The PDK used here is IHP SG13G2 with a modified .lib file: the timing, capacitance and power values were changed, while the .lef, .gds and wire RC files are unchanged. All results below are for the modified .lib, and differ from what the original PDK gives.

**src/rtl/cipher_pkg.sv**
```systemverilog
// Shared constants and types for the per-character cipher datapath.
// The ciphertext stream buffer uses the FSM state type and the FIFO entry struct.
package cipher_pkg;

  localparam logic [7:0] NULL_CHAR    = 8'h00;
  localparam logic [1:0] MODE_ENCRYPT = 2'b10;
  localparam logic [7:0] LOWERCASE_A  = 8'h61;
  localparam logic [7:0] LOWERCASE_Z  = 8'h7A;
  localparam int         P_MOD        = 227;

  typedef enum logic [1:0] {
    IDLE    = 2'd0,
    COLLECT = 2'd1,
    FLUSH   = 2'd2
  } ctxt_buf_state_t;

  typedef struct packed {
    logic       last;
    logic [7:0] chr;
  } ctxt_entry_t;

endpackage

```
**src/rtl/ctxt_fifo_mem.sv**
```systemverilog
// Tagged first-word-fall-through storage for the ciphertext stream buffer.
// Occupancy is tracked by an AW+1-bit count so full/empty never rely on pointer compare.
module ctxt_fifo_mem
  import cipher_pkg::*;
#(
  parameter int DEPTH = 16
) (
  input  logic        clk,
  input  logic        rst_n,
  input  logic        push_req,
  input  ctxt_entry_t push_data,
  input  logic        pop,
  output logic        push_ok,
  output ctxt_entry_t head,
  output logic        empty,
  output logic        full
);

  localparam int AW = $clog2(DEPTH);
  localparam logic [AW:0] FULL_CNT = (AW+1)'(DEPTH);

  ctxt_entry_t       mem_q [DEPTH];
  logic [AW-1:0]     wr_ptr_q, wr_ptr_d;
  logic [AW-1:0]     rd_ptr_q, rd_ptr_d;
  logic [AW:0]       count_q, count_d;

  assign empty   = (count_q == '0);
  assign full    = (count_q == FULL_CNT);
  // A full FIFO still takes a write when the head leaves in the same cycle.
  assign push_ok = push_req && (!full || pop);
  assign head    = mem_q[rd_ptr_q];

  always_comb begin
    wr_ptr_d = wr_ptr_q;
    rd_ptr_d = rd_ptr_q;
    count_d  = count_q;
    if (push_ok) wr_ptr_d = wr_ptr_q + 1'b1;
    if (pop)     rd_ptr_d = rd_ptr_q + 1'b1;
    case ({push_ok, pop})
      2'b10:   count_d = count_q + 1'b1;
      2'b01:   count_d = count_q - 1'b1;
      default: count_d = count_q;
    endcase
  end

  always_ff @(posedge clk or negedge rst_n) begin
    if (!rst_n) begin
      wr_ptr_q <= '0;
      rd_ptr_q <= '0;
      count_q  <= '0;
    end else begin
      wr_ptr_q <= wr_ptr_d;
      rd_ptr_q <= rd_ptr_d;
      count_q  <= count_d;
    end
  end

  always_ff @(posedge clk) begin
    if (push_ok) mem_q[wr_ptr_q] <= push_data;
  end

endmodule

```
**src/rtl/ctxt_stream_buffer.sv**
```systemverilog
// Frames registered ciphertext chars into messages and streams them out as bytes.
// Tracks per-message length, dropped chars and invalid-plaintext cycles.
module ctxt_stream_buffer
  import cipher_pkg::*;
#(
  parameter int DEPTH = 16,
  parameter int LEN_W = 8
) (
  input  logic             clk,
  input  logic             rst_n,
  input  logic             in_valid,
  input  logic [7:0]       in_char,
  input  logic             in_err,
  input  logic             eom,
  input  logic             out_ready,
  output logic             out_valid,
  output logic [7:0]       out_char,
  output logic             out_last,
  output logic             busy,
  output logic             overflow,
  output logic [LEN_W-1:0] msg_len,
  output logic [LEN_W-1:0] err_count
);

  ctxt_buf_state_t  state_q, state_d;
  logic [LEN_W-1:0] msg_len_q, msg_len_d;
  logic [LEN_W-1:0] err_count_q, err_count_d;
  logic             overflow_q, overflow_d;
  logic             eom_pend_q, eom_pend_d;

  logic        push_req, push_ok, pop, fifo_empty, fifo_full;
  ctxt_entry_t push_data, head;
  logic        eom_eff;

  // eom is a strobe; a blocked end-of-message is remembered until it lands.
  assign eom_eff = eom || eom_pend_q;
  assign pop     = !fifo_empty && out_ready;

  ctxt_fifo_mem #(.DEPTH(DEPTH)) u_fifo (
    .clk       (clk),
    .rst_n     (rst_n),
    .push_req  (push_req),
    .push_data (push_data),
    .pop       (pop),
    .push_ok   (push_ok),
    .head      (head),
    .empty     (fifo_empty),
    .full      (fifo_full)
  );

  always_ff @(posedge clk or negedge rst_n) begin
    if (!rst_n) state_q <= IDLE;
    else        state_q <= state_d;
  end

  always_comb begin
    state_d = state_q;
    case (state_q)
      IDLE:    if (in_valid) state_d = (eom && push_ok) ? FLUSH : COLLECT;
      COLLECT: if (eom_eff && push_ok) state_d = FLUSH;
      FLUSH:   if (pop && head.last) state_d = IDLE;
      default: state_d = IDLE;
    endcase
  end

  always_comb begin
    push_req  = 1'b0;
    push_data = '0;
    case (state_q)
      IDLE: begin
        push_req  = in_valid;
        push_data = '{last: eom, chr: in_char};
      end
      COLLECT: begin
        if (in_valid) begin
          push_req  = 1'b1;
          push_data = '{last: eom_eff, chr: in_char};
        end else if (eom_eff) begin
          push_req  = 1'b1;
          push_data = '{last: 1'b1, chr: NULL_CHAR};
        end
      end
      default: begin
        push_req  = 1'b0;
        push_data = '0;
      end
    endcase
  end

  always_comb begin
    msg_len_d   = msg_len_q;
    err_count_d = err_count_q;
    overflow_d  = overflow_q;
    eom_pend_d  = 1'b0;
    case (state_q)
      IDLE: begin
        if (in_valid) begin
          msg_len_d   = push_ok ? LEN_W'(1) : '0;
          overflow_d  = !push_ok;
          err_count_d = '0;
          eom_pend_d  = eom && !push_ok;
        end
      end
      COLLECT: begin
        if (in_valid) begin
          if (!push_ok)               overflow_d = 1'b1;
          else if (msg_len_q != '1)   msg_len_d  = msg_len_q + 1'b1;
        end
        if (in_err && err_count_q != '1) err_count_d = err_count_q + 1'b1;
        eom_pend_d = eom_eff && !push_ok;
      end
      FLUSH: begin
        if (in_valid) overflow_d = 1'b1;
      end
      default: ;
    endcase
  end

  always_ff @(posedge clk or negedge rst_n) begin
    if (!rst_n) begin
      msg_len_q   <= '0;
      err_count_q <= '0;
      overflow_q  <= 1'b0;
      eom_pend_q  <= 1'b0;
    end else begin
      msg_len_q   <= msg_len_d;
      err_count_q <= err_count_d;
      overflow_q  <= overflow_d;
      eom_pend_q  <= eom_pend_d;
    end
  end

  // Storage is not reset, so the head is masked while the FIFO is empty.
  assign out_valid = !fifo_empty;
  assign out_char  = fifo_empty ? NULL_CHAR : head.chr;
  assign out_last  = !fifo_empty && head.last;
  assign busy      = (state_q != IDLE);
  assign overflow  = overflow_q;
  assign msg_len   = msg_len_q;
  assign err_count = err_count_q;

endmodule

```
**config.mk**
```make
export PLATFORM = ihp-sg13g2
export DESIGN_NAME = ctxt_stream_buffer
export DESIGN_NICKNAME = d
export VERILOG_FILES = /design/src/rtl/cipher_pkg.sv /design/src/rtl/ctxt_fifo_mem.sv /design/src/rtl/ctxt_stream_buffer.sv
export SDC_FILE = /design/constraint.sdc
export NUM_CORES = 1
export LEC_CHECK = 0
export ABC_AREA = 1
export BUFFER_PORTS_ARGS = -buffer_cell sg13g2_buf_4
export CAP_MARGIN = 5
export CORE_ASPECT_RATIO = 1.75
export CORE_MARGIN = 18
export CORE_UTILIZATION = 42
export DETAILED_ROUTE_END_ITERATION = 6
export GPL_TIMING_DRIVEN = 0
export LIB_FILES = /design/modified/sg13g2_stdcell_typ_1p20V_25C.lib
export PLACE_DENSITY_LB_ADDON = 0.05
export SYNTH_ARGS = -nofsm -noshare
export SYNTH_HDL_FRONTEND = slang
export SYNTH_HIERARCHICAL = 1
export SYNTH_SLANG_ARGS = --single-unit
```
**constraint.sdc**
```tcl
create_clock -name clk -period 2.4 [get_ports clk]
set_input_delay 0 -clock clk [delete_from_list [all_inputs] [get_ports clk]]
set_output_delay 0 -clock clk [all_outputs]
set_load 0.03 [all_outputs]
```
**ihp-sg13g2_excerpts/config.mk**
```make
# Excerpt of ihp-sg13g2/config.mk
# The design's config.mk overrides what is set with ?=.
export DONT_USE_CELLS += \
sg13g2_lgcp_1 \
sg13g2_sighold \
sg13g2_slgcp_1 \
sg13g2_dfrbp_2
export IO_PLACER_V ?= Metal2
export IO_PLACER_H ?= Metal3
export CORE_MARGIN ?= 17.5
export PLACE_DENSITY ?= 0.65
export MIN_ROUTING_LAYER    ?= Metal2
export MAX_ROUTING_LAYER    ?= Metal5
```
**ihp-sg13g2_excerpts/tech.lef**
```lef
# Excerpt of ihp-sg13g2/lef/sg13g2_tech.lef
LAYER Metal1
  TYPE ROUTING ;
  DIRECTION HORIZONTAL ;
  PITCH 0.42 ;
  WIDTH 0.16 ;
END Metal1
LAYER Metal2
  TYPE ROUTING ;
  DIRECTION VERTICAL ;
  PITCH 0.48 ;
  WIDTH 0.20 ;
END Metal2
LAYER Metal3
  TYPE ROUTING ;
  DIRECTION HORIZONTAL ;
  PITCH 0.42 ;
  WIDTH 0.20 ;
END Metal3
LAYER Metal4
  TYPE ROUTING ;
  DIRECTION VERTICAL ;
  PITCH 0.48 ;
  WIDTH 0.20 ;
END Metal4
LAYER Metal5
  TYPE ROUTING ;
  DIRECTION HORIZONTAL ;
  PITCH 0.42 ;
  WIDTH 0.20 ;
END Metal5
# Excerpt of ihp-sg13g2/lef/sg13g2_stdcell.lef
SITE CoreSite
  CLASS CORE ;
  SIZE 0.48 BY 3.78 ;
END CoreSite
```
**ihp-sg13g2_excerpts/setRC.tcl**
```tcl
# Excerpt of ihp-sg13g2/setRC.tcl
# Resistance in kohm and capacitance in pF, per um of wire. Final timing uses extracted values instead.
set_layer_rc -layer Metal2 -resistance 2.53519E-03 -capacitance 1.69121E-04
set_layer_rc -layer Metal3 -resistance 1.54329E-03 -capacitance 1.82832E-04
set_layer_rc -layer Metal4 -resistance 6.31424E-04 -capacitance 1.66454E-04
set_layer_rc -layer Metal5 -resistance 6.84051E-04 -capacitance 8.57431E-05
set_wire_rc -signal -resistance 2.07259E-03 -capacitance 1.73072E-04
set_wire_rc -clock -resistance 2.48603E-03 -capacitance 1.44812E-04
```
**ihp-sg13g2_excerpts/modified/cells.lib**
```liberty
/* modified .lib: these are not the original PDK's values */
/* An excerpt, not the whole library; the values are the modified ones that the flow read. Cells:
   for some kinds of gate, the type with the most instances after synthesis of run 1. It also covers
   part of the worst setup path after synthesis of run 1. Delay tables are given for some arcs of
   that path, cut to the rows and columns near its slews and loads. Further tables are examples,
   with their first few index points only. Everything else is left out. */
/* /design/modified/sg13g2_stdcell_typ_1p20V_25C.lib (modified) */
library (sg13g2_stdcell_typ_1p20V_25C) {
  delay_model : table_lookup;
  capacitive_load_unit (1,pf);
  leakage_power_unit : "1pW";
  time_unit : "1ns";
  voltage_unit : "1V";
  input_threshold_pct_fall : 50;
  input_threshold_pct_rise : 50;
  nom_voltage : 1.2;
  output_threshold_pct_fall : 50;
  output_threshold_pct_rise : 50;
  slew_lower_threshold_pct_fall : 20;
  slew_lower_threshold_pct_rise : 20;
  slew_upper_threshold_pct_fall : 80;
  slew_upper_threshold_pct_rise : 80;
  power_lut_template (POWER_7x7ds1) {
    variable_1 : input_transition_time;
    variable_2 : total_output_net_capacitance;
  }
  lu_table_template (TIMING_DELAY_7x7ds1) {
    variable_1 : input_net_transition;
    variable_2 : total_output_net_capacitance;
  }
  power_lut_template (passive_POWER_7x1ds1) {
    variable_1 : input_transition_time;
  }
  cell (sg13g2_a21oi_1) {
    area : 9.072;
    cell_leakage_power : 195.756;
    pin (Y) {
      direction : "output";
      function : "!((A1*A2)+B1)";
      timing () {
        related_pin : "A1";
        timing_sense : negative_unate;
        timing_type : combinational;
        cell_rise (TIMING_DELAY_7x7ds1) {
          index_1 ("0.0186, 0.0966");
          index_2 ("0.001, 0.0234, 0.039");
          values ( \
            "0.0384664, 0.146536, 0.220364", \
            "0.0595712, 0.173153, 0.247328" \
          );
        }
      }
      internal_power () {
        related_pin : "B1";
        rise_power (POWER_7x7ds1) {
          index_1 ("0.0186, 0.0966, 0.174");
          index_2 ("0.001, 0.0234, 0.039");
          values ( \
            "0.00297645, 0.00357032, 0.00351554", \
            "0.00289756, 0.00324001, 0.00330376", \
            "0.00310195, 0.00313841, 0.00321739" \
          );
        }
      }
    }
    pin (A1) {
      direction : "input";
      capacitance : 0.00328517;
    }
    pin (A2) {
      direction : "input";
      capacitance : 0.00332394;
    }
    pin (B1) {
      direction : "input";
      capacitance : 0.00313734;
    }
  }
  cell (sg13g2_buf_1) {
    area : 7.2576;
    cell_leakage_power : 138.999;
    pin (X) {
      direction : "output";
      function : "A";
      timing () {
        related_pin : "A";
        timing_sense : positive_unate;
        timing_type : combinational;
        cell_rise (TIMING_DELAY_7x7ds1) {
          index_1 ("0.0966, 0.174");
          index_2 ("0.0234, 0.039");
          values ( \
            "0.192504, 0.248809", \
            "0.220305, 0.276502" \
          );
        }
      }
    }
    pin (A) {
      direction : "input";
      capacitance : 0.0026029;
    }
  }
  cell (sg13g2_dfrbpq_1) {
    area : 48.9888;
    cell_leakage_power : 750.459;
    pin (Q) {
      direction : "output";
      function : "IQ";
      timing () {
        related_pin : "CLK";
        timing_sense : non_unate;
        timing_type : rising_edge;
        cell_rise (TIMING_DELAY_7x7ds1) {
          index_1 ("0.0186, 0.0966, 0.174");
          index_2 ("0.001, 0.0234, 0.039");
          values ( \
            "0.239157, 0.338981, 0.405254", \
            "0.296641, 0.397344, 0.463795", \
            "0.335915, 0.436433, 0.502867" \
          );
        }
      }
    }
    pin (CLK) {
      direction : "input";
      capacitance : 0.00254811;
      internal_power () {
        rise_power (passive_POWER_7x1ds1) {
          index_1 ("0.0186, 0.0966, 0.174");
          values ( \
            "0.0192214, 0.0185493, 0.0185952" \
          );
        }
      }
    }
    pin (D) {
      direction : "input";
      capacitance : 0.00130605;
    }
    pin (RESET_B) {
      direction : "input";
      capacitance : 0.00467973;
    }
    ff (IQ,IQN) {
      clear : "RESET_B'";
      clocked_on : "CLK";
      next_state : "D";
    }
  }
  cell (sg13g2_inv_1) {
    area : 5.4432;
    cell_leakage_power : 132.307;
    pin (Y) {
      direction : "output";
      function : "!(A)";
    }
    pin (A) {
      direction : "input";
      capacitance : 0.00369901;
    }
  }
  cell (sg13g2_inv_2) {
    area : 7.2576;
    pin (Y) {
      direction : "output";
      function : "!(A)";
      timing () {
        related_pin : "A";
        timing_sense : negative_unate;
        timing_type : combinational;
        cell_fall (TIMING_DELAY_7x7ds1) {
          index_1 ("0.0186, 0.0966, 0.174, 0.3294");
          index_2 ("0.001, 0.0468");
          values ( \
            "0.0237048, 0.0981837", \
            "0.0468788, 0.160631", \
            "0.0588582, 0.20713", \
            "0.0738879, 0.27657" \
          );
        }
      }
    }
    pin (A) {
      direction : "input";
      capacitance : 0.0073206;
    }
  }
  cell (sg13g2_nand2_1) {
    area : 7.2576;
    cell_leakage_power : 182.803;
    pin (Y) {
      direction : "output";
      function : "!(A*B)";
      timing () {
        related_pin : "B";
        timing_sense : negative_unate;
        timing_type : combinational;
        cell_fall (TIMING_DELAY_7x7ds1) {
          index_1 ("0.0186, 0.0966, 0.174");
          index_2 ("0.001, 0.0234");
          values ( \
            "0.0371646, 0.135866", \
            "0.0632761, 0.174964", \
            "0.0784095, 0.208141" \
          );
        }
      }
    }
    pin (A) {
      direction : "input";
      capacitance : 0.00277049;
    }
    pin (B) {
      direction : "input";
      capacitance : 0.002859;
    }
  }
  cell (sg13g2_nor2_1) {
    area : 7.2576;
    cell_leakage_power : 170.822;
    pin (Y) {
      direction : "output";
      function : "!(A+B)";
      timing () {
        related_pin : "A";
        timing_sense : negative_unate;
        timing_type : combinational;
        cell_rise (TIMING_DELAY_7x7ds1) {
          index_1 ("0.0186, 0.0966");
          index_2 ("0.001, 0.0234, 0.039");
          values ( \
            "0.0385921, 0.159084, 0.24168", \
            "0.0603618, 0.187717, 0.270591" \
          );
        }
      }
      timing () {
        related_pin : "B";
        timing_sense : negative_unate;
        timing_type : combinational;
        cell_rise (TIMING_DELAY_7x7ds1) {
          index_1 ("0.0186, 0.0966, 0.174");
          index_2 ("0.001, 0.0234");
          values ( \
            "0.0326082, 0.154453", \
            "0.0536528, 0.186933", \
            "0.0650203, 0.217533" \
          );
        }
      }
      internal_power () {
        related_pin : "B";
        rise_power (POWER_7x7ds1) {
          index_1 ("0.0186, 0.0966, 0.174");
          index_2 ("0.001, 0.0234, 0.039");
          values ( \
            "0.00218997, 0.00259958, 0.00260204", \
            "0.00210819, 0.00235125, 0.00238608", \
            "0.00225926, 0.00232957, 0.00234823" \
          );
        }
      }
    }
    pin (A) {
      direction : "input";
      capacitance : 0.00331434;
    }
    pin (B) {
      direction : "input";
      capacitance : 0.00318178;
    }
  }
  cell (sg13g2_nor3_1) {
    area : 9.072;
    pin (Y) {
      direction : "output";
      function : "!(A+B+C)";
      timing () {
        related_pin : "C";
        timing_sense : negative_unate;
        timing_type : combinational;
        cell_fall (TIMING_DELAY_7x7ds1) {
          index_1 ("0.174, 0.3294, 0.6408");
          index_2 ("0.001, 0.0234, 0.039");
          values ( \
            "0.0550255, 0.141484, 0.180636", \
            "0.0691824, 0.188508, 0.239087", \
            "0.0865947, 0.256831, 0.325976" \
          );
        }
      }
    }
    pin (A) {
      direction : "input";
      capacitance : 0.00328197;
    }
    pin (B) {
      direction : "input";
      capacitance : 0.00329426;
    }
    pin (C) {
      direction : "input";
      capacitance : 0.00315965;
    }
  }
  cell (sg13g2_o21ai_1) {
    area : 9.072;
    cell_leakage_power : 211.489;
    pin (Y) {
      direction : "output";
      function : "!((A1+A2)*B1)";
      timing () {
        related_pin : "A1";
        timing_sense : negative_unate;
        timing_type : combinational;
        cell_rise (TIMING_DELAY_7x7ds1) {
          index_1 ("0.0186, 0.0966, 0.174");
          index_2 ("0.001, 0.0234, 0.039");
          values ( \
            "0.0882308, 0.295188, 0.436899", \
            "0.12586, 0.337962, 0.480047", \
            "0.150327, 0.37457, 0.517175" \
          );
        }
      }
    }
    pin (A1) {
      direction : "input";
      capacitance : 0.00310183;
    }
    pin (A2) {
      direction : "input";
      capacitance : 0.00307335;
    }
    pin (B1) {
      direction : "input";
      capacitance : 0.00295286;
    }
  }
  cell (sg13g2_tiehi) {
    area : 7.2576;
    cell_leakage_power : 131.81;
    pin (L_HI) {
      direction : "output";
      function : "1";
    }
  }
  cell (sg13g2_xnor2_1) {
    area : 14.5152;
    cell_leakage_power : 259.04;
    pin (Y) {
      direction : "output";
      function : "!(A^B)";
      timing () {
        related_pin : "A";
        timing_sense : non_unate;
        timing_type : combinational;
        cell_rise (TIMING_DELAY_7x7ds1) {
          index_1 ("0.0186, 0.0966");
          index_2 ("0.001, 0.0234, 0.039");
          values ( \
            "0.0582038, 0.199464, 0.295691", \
            "0.0876734, 0.233884, 0.330501" \
          );
        }
      }
    }
    pin (A) {
      direction : "input";
      capacitance : 0.0053407;
    }
    pin (B) {
      direction : "input";
      capacitance : 0.00483389;
    }
  }
}
```
The following results are with the modified .lib, not the original.
; ---- After elaboration in Yosys (flattened, before gate mapping)
; Memories as Yosys holds them, arrays and structs flattened.
; Cells that the tools add are included.
[totals]
elab_cells = 86
in_bits = 14
out_inout_bits = 28
memories = 1
ramBits = 144
regBits = 33
[op_classes]
muxes = 31
n_eq_ne = 16
reduce_logical = 24
addsub = 6
[memory_table]
columns = name, words, width, read_ports, rd_ports_with_merged_regs, write_ports, line_no
row1 = u_fifo.mem_q, 16, 9, 1, 0, 1, ctxt_fifo_mem.sv:22  ; ctxt_entry_t mem_q [DEPTH];
[ops]
columns = cell, count
row1 = 8-bit 2-to-1 mux, 7
row2 = 8-bit case mux with 2 select lines, 2
row3 = 9-bit 2-to-1 mux, 2
row4 = 2-bit inequality test (second input constant), 9
row5 = 9-bit case mux with 2 select lines, 1
row6 = 8-bit by 1-bit adder with 8-bit output (second input constant), 2
row7 = 8-bit inequality test (second input constant), 2
row8 = 1-bit 2-to-1 mux, 10
row9 = 5-bit case mux with 2 select lines, 1
row10 = 5-bit AND reduction, 2
row11 = 1-bit logical AND, 9
row12 = 4-bit by 1-bit adder with 4-bit output (second input constant), 2
row13 = 2-bit 2-to-1 mux, 4
row14 = 2-bit case mux with 3 select lines, 1
row15 = 3-bit AND reduction, 2
row16 = 2-bit nonzero test, 3
row17 = 5-bit by 1-bit adder with 5-bit output (second input constant), 1
row18 = 5-bit equality test (second input constant), 1
row19 = 5-bit logical NOT, 1
row20 = 5-bit by 1-bit subtractor with 5-bit output (second input constant), 1
row21 = 2-bit by 1-bit equality test with 1-bit output (second input constant), 2
row22 = 2-bit equality test (second input constant), 2
row23 = 1-bit case mux with 2 select lines, 2
row24 = 1-bit logical NOT, 3
row25 = 4 further kinds, 5

; ---- Logic depth before layout (Yosys ltp)
; Gate-level depths: netlist of run 1.
[logic_depth]
ltp_word = 9
mapped_depth = 14
mapped_depth_nobuf = 13

; ---- By module
; The synthesis of run 1 kept the hierarchy.
[modules_own_cells]
columns = mod, cells_per_inst, seq_area_each_um2, area_each_um2, n_inst
row1 = ctxt_fifo_mem, 959, 7691.2, 14988.3, 1
row2 = ctxt_stream_buffer, 190, 979.8, 2442.2, 1

; ---- Worst setup path after synthesis of run 1
; OpenSTA, ideal clock, no wires.
[synth_timing]
kind = reg2reg
from = register state_q[0]
to = register msg_len_q[4] (netlist: msg_len[4])
arrival_ps = 1771
t_required_ps = 2215
n_path_buf = 1
setup_slack_ps = 444
stages_incl_launch_ff = 14
setup_time_ps = 185
synth_period_minus_slack_ps = 1956
cell_sequence = dfrbpq_1 > inv_2 > nor2_2 > buf_1 > nand2_1 > nand2_1 > inv_2 > nor2_1 > inv_1 > nor2_1 > inv_1 > nor3_2 > nor3_1 > nor2_1
[synth_between]
elab_chain_cells = 5
elab_cells_between_ends = 11
cone_classes = 5 x eq/ne / 2 x mux / 4 x reduce/logical
[synth_lines]
columns = item, line_no
row1 = start: declaration, ctxt_stream_buffer.sv:25  ; ctxt_buf_state_t state_q, state_d;
row2 = start signal: assignment, ctxt_stream_buffer.sv:53  ; else state_q <= state_d;
row3 = 2-bit by 1-bit equality test with 1-bit output / 2-bit logical NOT (equally long branches), ctxt_stream_buffer.sv:69  ; case (state_q)
row4 = 1-bit case mux with 2 select lines *, ctxt_stream_buffer.sv:69
row5 = named net push_req, ctxt_stream_buffer.sv:31  ; logic push_req, push_ok, pop, fifo_empty, fifo_full;
row6 = 1-bit logical AND *, ctxt_fifo_mem.sv:30  ; assign push_ok = push_req && (!full || pop);
row7 = named net push_ok, ctxt_stream_buffer.sv:31
row8 = 2-bit inequality test (no line) *, --
row9 = 5-bit AND reduction (no line) *, --
row10 = end signal: assignment, ctxt_stream_buffer.sv:126  ; msg_len_q <= msg_len_d;
row11 = end: declaration, ctxt_stream_buffer.sv:26  ; logic [LEN_W-1:0] msg_len_q, msg_len_d;
; The timed path passes the listed nets; every way through them passes the cells marked *.
; A chain may end at the register's enable or synchronous reset.

; ---- Cells and area after synthesis of run 1, for the excerpt's cell types
[synth_cells_by_type]
columns = lib_cell, count, area_um2
row1 = a21oi_1, 209, 1896.0
row2 = nor2_1, 190, 1378.9
row3 = dfrbpq_1, 177, 8671.0
row4 = inv_1, 175, 952.6
row5 = nand2_1, 67, 486.3
row6 = o21ai_1, 34, 308.4
row7 = buf_1, 26, 188.7
row8 = nor3_1, 20, 181.4
row9 = inv_2, 8, 58.1
row10 = xnor2_1, 5, 72.6
row11 = tiehi, 1, 7.3
row12 = other types (19), 237, 3229.2
row13 = all cells, 1149, 17430.5

; ---- Worst setup path after synthesis of run 1, arc by arc
; OpenSTA, ideal clock, no wires.
[synth_launch]
kind = reg2reg
launch_clk_at_ns = 0.0000
[synth_path_arcs]
columns = lib_cell, arc, edges, input_transition_ns, output_load_pF, cell_delay_ns
row1 = dfrbpq_1, CLK->Q, rise->rise, 0.0000, 0.0137, 0.2820
row2 = inv_2, A->Y, rise->fall, 0.1010, 0.0120, 0.0755
row3 = nor2_2, B->Y, fall->rise, 0.0526, 0.0223, 0.1016
row4 = buf_1, A->X, rise->rise, 0.1062, 0.0301, 0.2200
row5 = nand2_1, B->Y, rise->fall, 0.1689, 0.0089, 0.1226
row6 = nand2_1, A->Y, fall->rise, 0.0831, 0.0107, 0.0803
row7 = inv_2, A->Y, rise->fall, 0.0680, 0.0348, 0.1117
row8 = nor2_1, A->Y, fall->rise, 0.0901, 0.0218, 0.1764
row9 = inv_1, A->Y, rise->fall, 0.1806, 0.0094, 0.1230
row10 = nor2_1, A->Y, fall->rise, 0.0882, 0.0105, 0.1117
row11 = inv_1, A->Y, rise->fall, 0.1000, 0.0063, 0.0805
row12 = nor3_2, B->Y, fall->rise, 0.0557, 0.0260, 0.1740
row13 = nor3_1, C->Y, rise->fall, 0.1813, 0.0031, 0.0640
row14 = nor2_1, B->Y, fall->rise, 0.0667, 0.0013, 0.0473
[synth_capture]
arrival_ns = 1.7706
t_required_ns = 2.2147
setup_slack_ns = 0.4442

The following results are with the modified .lib, not the original.
==> results of run 1 <==
==> worst min-delay path by stage <==
stage	startpoint	depth (start not counted)	to	slack (ns)
finish	in_char[5]	5	u_fifo/mem_q[5][5]	0.02
global route	in_char[1]	5	u_fifo/mem_q[4][1]	0.03
CTS	in_char[1]	5	u_fifo/mem_q[4][1]	0.004
detailed placement	eom	3	eom_pend_q	0.23
global placement	eom	3	eom_pend_q	0.24
floorplan	eom	2	eom_pend_q	0.13
==> through the flow <==
stage,power [mW],instances,setup TNS [ns],instance area (um^2)
after floorplan,14.0,1292,0,18500
after global placement,16.1,1333,-12.32,19100
after detailed placement,16.5,1407,-110.75,19600
after CTS,21.8,1487,0,21800
after global routing,23.2,1497,-0.0619,22300
final,22.4,1497,0,22300
==> layout make-up <==
class | count | area share
repair buffers | 144 | 0.0887
clock buffers | 64 | 0.0725
tie cells | 144 | 0.0470
plain buffers | 77 | 0.0696
multi-input cells | 707 | 0.286
inverters | 184 | 0.0463
flip-flops and latches | 177 | 0.390
==> metal layers <==
| metal | track usage | wire length (um) | up-vias |
|---|---|---|---|
| Metal5 | 0 | 11 | - |
| Metal4 | 0.0152 | 4530 | 2 |
| Metal3 | 0.132 | 16000 | 376 |
| Metal2 | 0.306 | 25500 | 4066 |
| Metal1 | - | - | 4339 |
==> flip-flops by register name (all words and copies together) (netlist names) <==
| name | flops |
|---|---|
| eom_pend_q | 1 |
| err_count | 8 |
| msg_len | 8 |
| overflow | 1 |
| state_q | 2 |
| u_fifo/count_q | 5 |
| u_fifo/mem_q | 144 |
| u_fifo/rd_ptr_q | 4 |
| u_fifo/wr_ptr_q | 4 |
==> power by group <==
group | internal, mW | switching, mW
clock | 3.74 | 1.04
combinational | 3.77 | 3.35
sequential | 9.94 | 0.543
==> worst max-delay path, delay by kind of cell, from the launching register on <==
| family | cells | cell delay, ns |
|---|---|---|
| and+or+nand+nor | 4 | 0.48 |
| buffers and inverters | 5 | 0.59 |
| DFF | 1 | 0.33 |
| AOI/OAI and AO/OA | 1 | 0.36 |
==> synth_stat cells <==
library cell,n,share of area
sg13g2_a21oi_1,209,0.11
sg13g2_nor2_1,190,0.079
sg13g2_dfrbpq_1,177,0.50
sg13g2_inv_1,175,0.055
sg13g2_nand2_1,67,0.028
sg13g2_nand3_1,46,0.024
sg13g2_nor2b_1,36,0.019
sg13g2_o21ai_1,34,0.018
sg13g2_buf_1,26,0.011
sg13g2_buf_8,22,0.030
sg13g2_buf_2,20,0.010
sg13g2_nand2_2,20,0.012
sg13g2_nor3_1,20,0.010
sg13g2_a21oi_2,17,0.014
sg13g2_buf_16,12,0.031
sg13g2_a22oi_1,11,0.0068
sg13g2_nand2b_1,11,0.0057
sg13g2_nor2_2,11,0.0069
sg13g2_a221oi_1,9,0.0075
sg13g2_nor3_2,9,0.0084
sg13g2_inv_2,8,0.0033
sg13g2_xnor2_1,5,0.0042
sg13g2_a21o_1,3,0.0022
sg13g2_nand4_1,2,0.0012
sg13g2_nor2b_2,2,0.0015
sg13g2_nor4_1,2,0.0012
sg13g2_xor2_1,2,0.0017
sg13g2_inv_4,1,0.00062
sg13g2_nand3b_1,1,0.00073
sg13g2_tiehi,1,0.00042
==> cell families (layout without fill, tap and decap cells) <==
group                     Yosys count  in the layout  share of synthesized area
AOI/OAI and AO/OA                 283            283                      0.157
other                               1            144                   0.000416
and+or+nand+nor                   417            417                      0.198
buffers and inverters             264            469                      0.141
DFF                               177            177                      0.497
xor gates and xnor gates            7              7                    0.00583
==> repair_timing <==
| action | 4_1_cts | 5_1_grt |
|---|---|---|
| pin swaps | 17 | 20 |
| setup endpoints to repair | 169 | 138 |
| setup buffers | 7 | 12 |
| resized for setup | 93 | 50 |
| hold endpoints to repair | 39 | 0 |
| hold buffers | 10 | 0 |
| cloned | 0 | 0 |
==> results list, run 1 <==
- Final layout net count: 1,498
- Fill cells in the final layout number 2,422.
* F_max: 435 MHz
- In this run the core area contains 71 standard-cell rows.
- On the final layout, the worst clock skew is 0.0174 ns.
- Antenna viol nets, final: 0
- Post-route worst setup slack: 0.102 ns
- Last weighted congestion value of the routability-driven placer: 0.512
* TritonCTS clock tree: done
* Status: complete, but fails checks
- The total area inside the core boundary comes to 41,200 um^2.
- In this run, the number of DRC markers left after iteration 0 of detailed routing was 564.
- TritonCTS created 49 clock buffers.
- On the worst path, the slowest cell contributes a delay of 0.36 ns.
- The library cell used most frequently in the layout, excluding fill and tap cells, is sg13g2_a21oi_1.
- The die is 305 um tall.
- Static leakage: 2770 nW
- Clk slew on worst S/H paths: 0.04 ns
- Minimum hold slack: 0.0199 ns
- Pins over their fanout limit: 1
* Endpoint of the lowest-slack register-to-register path: u_fifo/mem_q[0][7]
- In this design, the critical path's most frequently occurring cell is sg13g2_buf_16.
* Clock period minus worst slack: 2.30 ns
- STA classifies the critical path startpoint as a flip-flop.
- The flow inserted 0 tap cells.
* Combined area of the multi-input logic cells: 6360 um^2
* Fraction of the yosys area taken by sequential cells: 0.497
- Tracing the worst setup path back leads to its startpoint at u_fifo/rd_ptr_q[0].
* Type of the worst setup path: reg2out
- The Yosys step of the flow raised 4 warnings.
* Mean post-synth cell area: 15.2 um^2
* Initial antenna violation count: 0
* Dpl ws: -0.943 ns
- Period utilisation layout: 0.958
* Timing endpoint of the critical path: out_last
- The clock passes through at most 3 buffers.
- After detailed routing, the average wire length per cell comes to 30.7 um.
* Tightest Pin Transition: 0.498 ns
* CTS sink cnt: 177
- TritonRoute pass-1 iters: 5
- Detailed placement ended at an HPWL of 36.1 mm.
- Largest fanout on the critical path: 7
- STA puts the critical path data arrival time at 2.30 ns.
- First-pass GRT wire length: 67.2 mm
- Most frequent cells in the layout: sg13g2_a21oi_1 (207), sg13g2_nor2_1 (188), sg13g2_inv_1 (174), sg13g2_dfrbpq_1 (172), sg13g2_tiehi (144)
- Setup repair after global routing missed its margin: true
- The floorplan step defined a die boundary enclosing 58,000 um^2.
- The tree is rooted in a sg13g2_buf_8.
- Overall routed net length: 46.0 mm
* H-tree levels: 5
- Max-slew headroom at the worst pin: 0.801
- Pin placement for this block handled 42 I/O pins.
* Length in cells of the worst reg-to-reg path: 15
- The initial utilization of the core area, before any placement, comes to 0.423.
* Pwr dens: 1010 nW/um^2
- Largest net degree at the start of global routing: 17
- The floorplan step set the die width to 190 um.
- Of the cells placed in the final design, the portion with a size suffix greater than 1 is 0.192.
- Diode insertion count for antenna repair: 0
- Routed vias/inst: 5.87
- After detailed routing, the number of remaining DRC violations is 0.
- Cell area after synthesis: 17,400 um^2
- Number of max-slew violations in the final report: 0
- Violations in the final reports: max-fanout violations
* Sequential cell area: 8680 um^2
* Insertion delay of the later-clocked pin in the worst-skew pair: 0.55 ns
* Global route total overflow: 0
- The worst-case IR drop observed on VDD is 11.0 mV.
- Summing over every cut layer, the via total after detailed routing is 8,783.
- The tightest min-delay check is of the in2reg type.
- The tool flagged a number of max-cap violations equal to 0.
- Synthesis handed over a netlist of 1,149 instances.
- Worst reg2reg setup slack: 0.16 ns
- Port buffering added 41 buffers.
- Endpoint class of the critical path: primary output
* Finished Core Util: 0.540
- The via count of the first global-routing pass is 8,609.
- Standard cell with the maximum stage delay on the critical path: sg13g2_o21ai_1
* Critical Path RT: 2.40 ns
- Crit-path cells: buf_8, buf_16, buf_16, buf_16, o21ai_1, nand3_1, nand3_1, nand2_2, nor2b_2, buf_8
- In the global route stage, overall resource usage came out at 0.108.
* Post-synthesis to final-layout area growth: 27.7%
- The synthesized design contains 177 register bits.
* Worst reg2reg startpoint: u_fifo/count_q[0]
- The number of hold violations in the final report was 0.
* Number of distinct library cell variants in the gate-level netlist after synthesis: 30
- Setup violations remaining at the end of the flow were counted as 0.
No activity file was read; power rests on OpenSTA's default activity.
==> inputs of run 2 (changes only) <==
--- a/config.mk
+++ b/config.mk
@@ -6,7 +6,7 @@
 export NUM_CORES = 1
 export LEC_CHECK = 0
 export ABC_AREA = 1
-export BUFFER_PORTS_ARGS = -buffer_cell sg13g2_buf_4
+export BUFFER_PORTS_ARGS = -buffer_cell sg13g2_buf_2
 export CAP_MARGIN = 5
 export CORE_ASPECT_RATIO = 1.75
 export CORE_MARGIN = 18
The following results are with the modified .lib, not the original.
==> results list, run 2 (same netlist as run 1, synthesis figures left out) <==
- For the worst setup path, the data required time is 2.40 ns.
* Last weighted congestion value of the routability-driven placer: 0.510
* Total negative setup slack: 0 ns
* Period utilisation layout: 0.958
- By startpoint and endpoint, the worst setup path is classified as reg2out.
- The floorplan has 71 rows.
* Combined global-route utilization of all metal layers: 0.106
- DRT Metal2 WL: 26.2 mm
- The wire-length estimate of the detail-placed layout is 35.6 mm.
* TritonRoute pass-1 iters: 6
- Well tap count: 0
* Global route total overflow: 0
- After detailed routing, the Metal3 layer carries 16.3 mm of wire.
- After detailed routing, the number of remaining DRC violations is 0.
- Final layout net count: 1,491
- In this run the register-to-register setup slack is 0.18 ns.
- Endpoint class of the critical path: primary output
- Clock period minus worst slack: 2.30 ns
- The routed layout has 8,749 vias.
* Static leakage: 2850 nW
* Most frequent cells in the layout: sg13g2_a21oi_1 (208), sg13g2_nor2_1 (188), sg13g2_inv_1 (174), sg13g2_dfrbpq_1 (174), sg13g2_tiehi (144)
- Post-synthesis to final-layout area growth: 25.1%
- After the first detailed-routing iteration, the DRC count stood at 617.
- Number of ports placed on the die boundary: 42
- Overall routed net length: 45.6 mm
* Hold Violations, Final: 0
- Clock buffers created by TritonCTS: 49
- From bottom edge to top edge, the die measures 305 um.
- Dividing the detail-routed wire length by the instance count gives 30.6 um.
- Prior to clock tree synthesis, the placed netlist has a worst setup slack of -0.900 ns.
- The initial utilization of the core area, before any placement, comes to 0.423.
- H-tree levels: 5
- Max-slew headroom at the worst pin: 0.816
* Dpl cell area: 19,400 um^2
- Tightest Pin Transition: 0.462 ns
- For the final database, setup skew stands at 0.00739 ns.
- Via count of the first global-routing pass: 8,564
* Endpoint of the lowest-slack register-to-register path: u_fifo/mem_q[0][7]
- # setup viols final: 0
- The worst-case IR drop observed on VDD is 12.7 mV.
- F_max: 435 MHz
- TritonCTS clock tree: done
- Largest net degree at the start of global routing: 17
* Diode insertion count for antenna repair: 0
* Die extent in x: 190 um
- Final instance area: 21,800 um^2
- The routed design uses 3.01 mm of Metal4 wire.
- Status: complete, but fails checks
- The final reports fail on max-fanout violations.
* Initial antenna violation count: 0
- In this run the worst path has a maximum fanout of 8.
* Number of input and output port buffers inserted: 41
* CP startpoint: u_fifo/rd_ptr_q[1]
* First-pass GRT wire length: 65.9 mm
* CTS sink cnt: 177
- The register with the most flip-flops in the layout has 144 of them.
- Antenna viol nets, final: 0
* Largest reg by FF count: u_fifo/mem_q
* Post-route worst setup slack: 0.100 ns
- Largest buffer count on any clock path: 3
- Of the cells placed in the final design, the portion with a size suffix greater than 1 is 0.191.
- Sequential cell area: 8680 um^2
* Number of max-cap violations: 0
* Standard cell core area: 41,200 um^2
- The number of cells on the worst reg-to-reg path is 15.
- The max-fanout violation count was 1.
- Setup repair after global routing missed its margin: true
- The multi-input combinational cells in the finished layout cover a total of 6340 um^2.
- The worst register-to-register path begins at u_fifo/count_q[1].
- After filler insertion, the fill cell instance count of the layout stands at 2,399.
- Worst hold path class: in2reg
- Number of max-slew violations in the final report: 0
- Pwr dens: 1000 nW/um^2
- Arrival time worst endpoint: 2.30 ns
- Timing endpoint of the critical path: out_char[5]
- Launching element type of the critical path: flip-flop
* Routed vias/inst: 5.87
- CTS root buf: sg13g2_buf_8
* Die ar.: 58,000 um^2
- Commonest non-fill, non-tap cell in the layout: sg13g2_a21oi_1
* Insertion delay of the later-clocked pin in the worst-skew pair: 0.54 ns
* Clk slew on worst S/H paths: 0.04 ns
==> run 2: worst min path at each step <==
stage | to | slack (ns) | cells after the start | from
final | u_fifo/mem_q[3][1] | 0.03 | 5 | in_char[1]
after global routing | u_fifo/mem_q[2][1] | 0.03 | 5 | in_char[1]
after CTS | u_fifo/mem_q[3][1] | 0.01 | 5 | in_char[1]
after detailed placement | eom_pend_q | 0.24 | 3 | eom
after global placement | eom_pend_q | 0.25 | 3 | eom
after floorplan | eom_pend_q | 0.13 | 2 | eom
==> run 2: what timing repair did <==
item                                    in CTS  in global routing
pin swaps                                   20                 19
gates resized for setup                     83                 48
endpoints found under the setup margin     168                131
hold buffers                                 9                  0
hold endpoints to repair                    37                  0
setup buffers                                8                  5
==> run 2: critical path, cell delays in order, from the launching register on <==
cell and delay (ns):
sg13g2_dfrbpq_1 0.26, sg13g2_buf_2 0.12, sg13g2_buf_2 0.14, sg13g2_buf_8 0.14, sg13g2_buf_2 0.14, sg13g2_buf_8 0.14
sg13g2_a21oi_1 0.07, sg13g2_o21ai_1 0.23, sg13g2_a21oi_1 0.09, sg13g2_nor3_1 0.05, sg13g2_nor2_1 0.06, sg13g2_nor2b_2 0.15
sg13g2_buf_8 0.16
==> run 2: report_power, final <==
group	total [mW]	internal, mW	switching (mW)
clock	4.77	3.74	1.04
combinational	6.58	3.24	3.34
sequential	10.5	9.94	0.521
==> run 2: cell type report <==
cell class,count,area share
Sequential cell,177,0.398
Multi-Input combinational cell,707,0.291
Timing Repair Buffer,136,0.0746
Clock buffer,64,0.0740
Buffer,78,0.0678
Tie cell,144,0.0479
Inverter,184,0.0471
==> run 2: through the flow <==
stage / utilization / hold WS (ns) / total power, mW / cells
floorplan: - / 0.129 / 14.0 / 1292
global route: 0.529 / 0.0299 / 22.5 / 1490
detailed placement: 0.470 / 0.243 / 16.2 / 1406
finish: 0.529 / 0.0335 / 21.8 / 1490
CTS: 0.522 / 0.0132 / 21.4 / 1486
global placement: 0.457 / 0.247 / 15.8 / 1333
==> run 2: layer usage <==
metal | vias to the layer above | GRT usage | share of wire
Metal5 | - | 0 | 0.00042
Metal4 | 6 | 0.00709 | 0.066
Metal3 | 282 | 0.135 | 0.36
Metal2 | 4144 | 0.302 | 0.58
Metal1 | 4317 | - | -
==> inputs of run 3 (changes only) <==
--- a/config.mk
+++ b/config.mk
@@ -5,7 +5,6 @@
 export SDC_FILE = /design/constraint.sdc
 export NUM_CORES = 1
 export LEC_CHECK = 0
-export ABC_AREA = 1
 export BUFFER_PORTS_ARGS = -buffer_cell sg13g2_buf_2
 export CAP_MARGIN = 5
 export CORE_ASPECT_RATIO = 1.75
==> constraint.sdc (replaced) <==
create_clock -name clk -period 2.4 [get_ports clk]
set_input_delay 0.24 -clock clk [delete_from_list [all_inputs] [get_ports clk]]
set_output_delay 0.24 -clock clk [all_outputs]
set_load 0.03 [all_outputs]
The following results are with the modified .lib, not the original.
==> results list, run 3 <==
- Across all register-to-register paths, the minimum setup slack is 0.13 ns.
* Crit. path cell count: 10
* Crit path buf inv count: 6
- Maximum ir drop on the vdd rail: 18.9 mV
- Final routed wire length divided by cell count: 33.2 um
- Clock tree synthesis inserted a total of 49 buffers.
- Sorting the synthesized cells by area gives the leading types as sg13g2_dfrbpq_1 (54%), sg13g2_mux2_1 (19%), sg13g2_mux4_1 (6.2%), sg13g2_o21ai_1 (2.0%), sg13g2_buf_8 (1.6%).
* Max stage delay on crit path: 0.32 ns
* Largest buffer count on any clock path: 3
- The count of cells in the finished layout, fillers not included, comes to 1,017.
- Once placement finished, the instance area stood at 17,700 um^2.
* Clock period minus worst slack: 2.28 ns
- Along the worst path, the maximum fanout reaches 8.
- Final layout net count: 1,018
* Number of flip-flops under the largest register name: 144
- Once layout is done, the placed cells without fillers occupy 20,000 um^2.
- The H-tree generated during clock tree synthesis spans 5 levels.
- Max-slew headroom at the worst pin: 0.861
- Timing analysis after detailed placement gives a worst setup slack of -0.707 ns.
* DRT Metal2 WL: 19.6 mm
- Antenna viol nets, final: 0
- Of the post-synthesis cell area, the dominant cell type holds 0.543.
- Mean post-synth cell area: 22.6 um^2
- Length in cells of the worst reg-to-reg path: 11
- Die height: 294 um
- STA classifies the critical path startpoint as a flip-flop.
- The cell sitting at the root of the clock tree is a sg13g2_buf_8.
- Number of max-slew violations in the final report: 0
- Overall routed net length: 33.8 mm
* Crit-path cells: buf_16, buf_8, buf_16, buf_16, buf_16, mux4_1, a22oi_1, nand2_1, nor2b_1, buf_8
- The final reports fail on max-fanout violations.
- Largest net degree at the start of global routing: 17
- The path class of the tightest hold or removal check is in2reg.
* Pins over their fanout limit: 1
- The worst setup path is of the reg2out kind.
- The commonest cells after synthesis are sg13g2_dfrbpq_1 (177), sg13g2_mux2_1 (163), sg13g2_o21ai_1 (35).
- Cell with the most instances after synthesis: sg13g2_dfrbpq_1
* Finished Core Util: 0.539
* Timing endpoint of the critical path: out_char[3]
- The critical path starts at u_fifo/rd_ptr_q[0].
* Initial core utilization: 0.429
- The clock drives 177 sinks.
- Based on the critical path, the design can be clocked at up to 438 MHz.
* Diode insertion count for antenna repair: 0
- Power consumption: 20.4 mW
- Critical Path RT: 2.16 ns
- Standard cell with the maximum stage delay on the critical path: sg13g2_dfrbpq_2
* Placed Cells: 940
* Share of layout cells above drive strength 1: 0.179
* Tightest Pin Transition: 0.348 ns
- Number of ports placed on the die boundary: 42
- Via count of the first global-routing pass: 6,452
- Most frequent cells in the layout: sg13g2_dfrbpq_1 (171), sg13g2_mux2_1 (163), sg13g2_tiehi (144), sg13g2_buf_1 (65), sg13g2_buf_2 (63)
* Combined global-route utilization of all metal layers: 0.0864
- Static leakage: 2550 nW
- STA classifies the critical path endpoint as a primary output.
- The die is 183 um wide.
- The mapped netlist covers 16,000 um^2.
- The number of hold violations in the final report came to 0.
- For this run, the number of Yosys warnings is 4.
- Standard cell core area: 37,200 um^2
- For this block, the initial DRC count from the detailed router was 390.
- The worst register-to-register path ends at msg_len[6].
* Flip-flop cell with the highest count after synthesis: sg13g2_dfrbpq_1
- CP delay by family, top: buffers and inverters
- After clock tree synthesis, the clock-pin slew on the worst setup and hold paths is 0.04 ns.
- The share of the Yosys chip area taken by registers is 0.543.
* Flop and latch count out of synthesis: 177
* Period utilisation layout: 0.952
- Total via count after detailed routing: 6,107
- Counting flops per register, the top entry is u_fifo/mem_q.
* Cell repeated most along the worst path: sg13g2_buf_16
- Number of input and output port buffers inserted: 41
- After global routing the overflow that remains totals 0.
- Post-detail-place hpwl: 25.7 mm
* TritonCTS clock tree: done
* Arrival time worst endpoint: 2.04 ns
* Number of distinct library cell variants in the gate-level netlist after synthesis: 36
* TritonRoute pass-1 iters: 4
- Number of standard-cell rows in the floorplan: 67
* Wire length on Metal4: 1.01 mm
- After detailed routing, the number of vias per cell comes to 6.00.
* Well tap count: 0
* Routed wl Metal3: 13.2 mm
- Synthesis handed over a netlist of 707 instances.
- The later pin in the worst-skew pair is clocked with a latency of 0.54 ns.
- Post-synthesis to final-layout area growth: 25.5%
- Last weighted congestion value of the routability-driven placer: 0.488
- In this run the power density over the cells is 1020 nW/um^2.
* Commonest non-fill, non-tap cell in the layout: sg13g2_dfrbpq_1
- The worst register-to-register path begins at state_q[0].
* Die ar.: 53,900 um^2
- Status: complete, but fails checks
* Remaining routing DRC violations: 0
- The first global-routing pass estimated 50.5 mm of wire.
* Clock Skew: 0.00977 ns
- # setup viols final: 0
* Post-route worst setup slack: 0.115 ns
* Number of max-cap violations: 0
* Initial antenna violation count: 0
- Biggest area consumer among synthesized cells: sg13g2_dfrbpq_1
run 3: changes by cell type in the layout (fill, tap and decap cells not counted), sizes merged, moves of 45 or more:
cell	change
mux2	+163
nand2	-53
inv	-166
nor2	-167
buf	-45
a21oi	-207
run 3: cells by family after synthesis:
group,Yosys count,share of synthesized area
AOI/OAI and AO/OA,77,0.0486
xor gates and xnor gates,11,0.0100
buffers and inverters,77,0.0520
DFF,177,0.543
muxes,189,0.247
other,1,0.000455
and+or+nand+nor,175,0.0983
run 3: power breakdown:
group / switching, mW / total, mW / internal [mW]
Combinational: 2.00 / 5.42 / 3.42
Sequential: 0.468 / 10.2 / 9.74
Clock: 0.993 / 4.73 / 3.74
Total: 3.46 / 20.4 / 16.9
run 3: tightest hold or removal path, cell delays in order:
cell and delay, ns:
sg13g2_buf_2 0.11, sg13g2_nand3_1 0.06, sg13g2_o21ai_1 0.08, sg13g2_a21o_1 0.07
run 3: metrics by stage:
step | setup TNS, ns | hold slack (ns)
global placement | -0.0985 | 0.415
detailed placement | -74.17 | 0.419
finish | 0 | 0.0702
floorplan | 0 | 0.378
CTS | 0 | 0.0307
global route | -0.00787 | 0.0301
run 3: area by class of cell:
class,instances,area [um^2]
plain buffers,54,797
clock buffers,64,1610
fillers,2002,17200
inverters,18,99.8
multi-input cells,452,6490
flip-flops and latches,177,8680
tie cells,144,1050
repair buffers,108,1300
run 3: how the worst min path moves through the flow:
stage	from	to	slack [ns]	cells after the start
floorplan	in_valid	overflow	0.38	2
global placement	u_fifo/mem_q[1][3]	u_fifo/mem_q[1][3]	0.41	1
detailed placement	u_fifo/mem_q[14][2]	u_fifo/mem_q[14][2]	0.42	1
CTS	in_err	err_count[1]	0.03	4
global route	in_err	err_count[1]	0.03	4
finish	in_err	err_count[1]	0.07	4
run 3: per-layer routing:
layer | part of all wire | global-route usage
Metal2 | 0.58 | 0.240
Metal3 | 0.39 | 0.119
Metal4 | 0.030 | 0.00133
Metal5 | 0 | 0
run 3: repair_timing:
| action | CTS | global route |
|---|---|---|
| hold endpoints to repair | 3 | 0 |
| cloned | 0 | 0 |
| pin swaps | 2 | 6 |
| endpoints found under the setup margin | 172 | 135 |
| hold buffers | 2 | 0 |
| gates resized for setup | 80 | 17 |
| setup buffers | 3 | 13 |
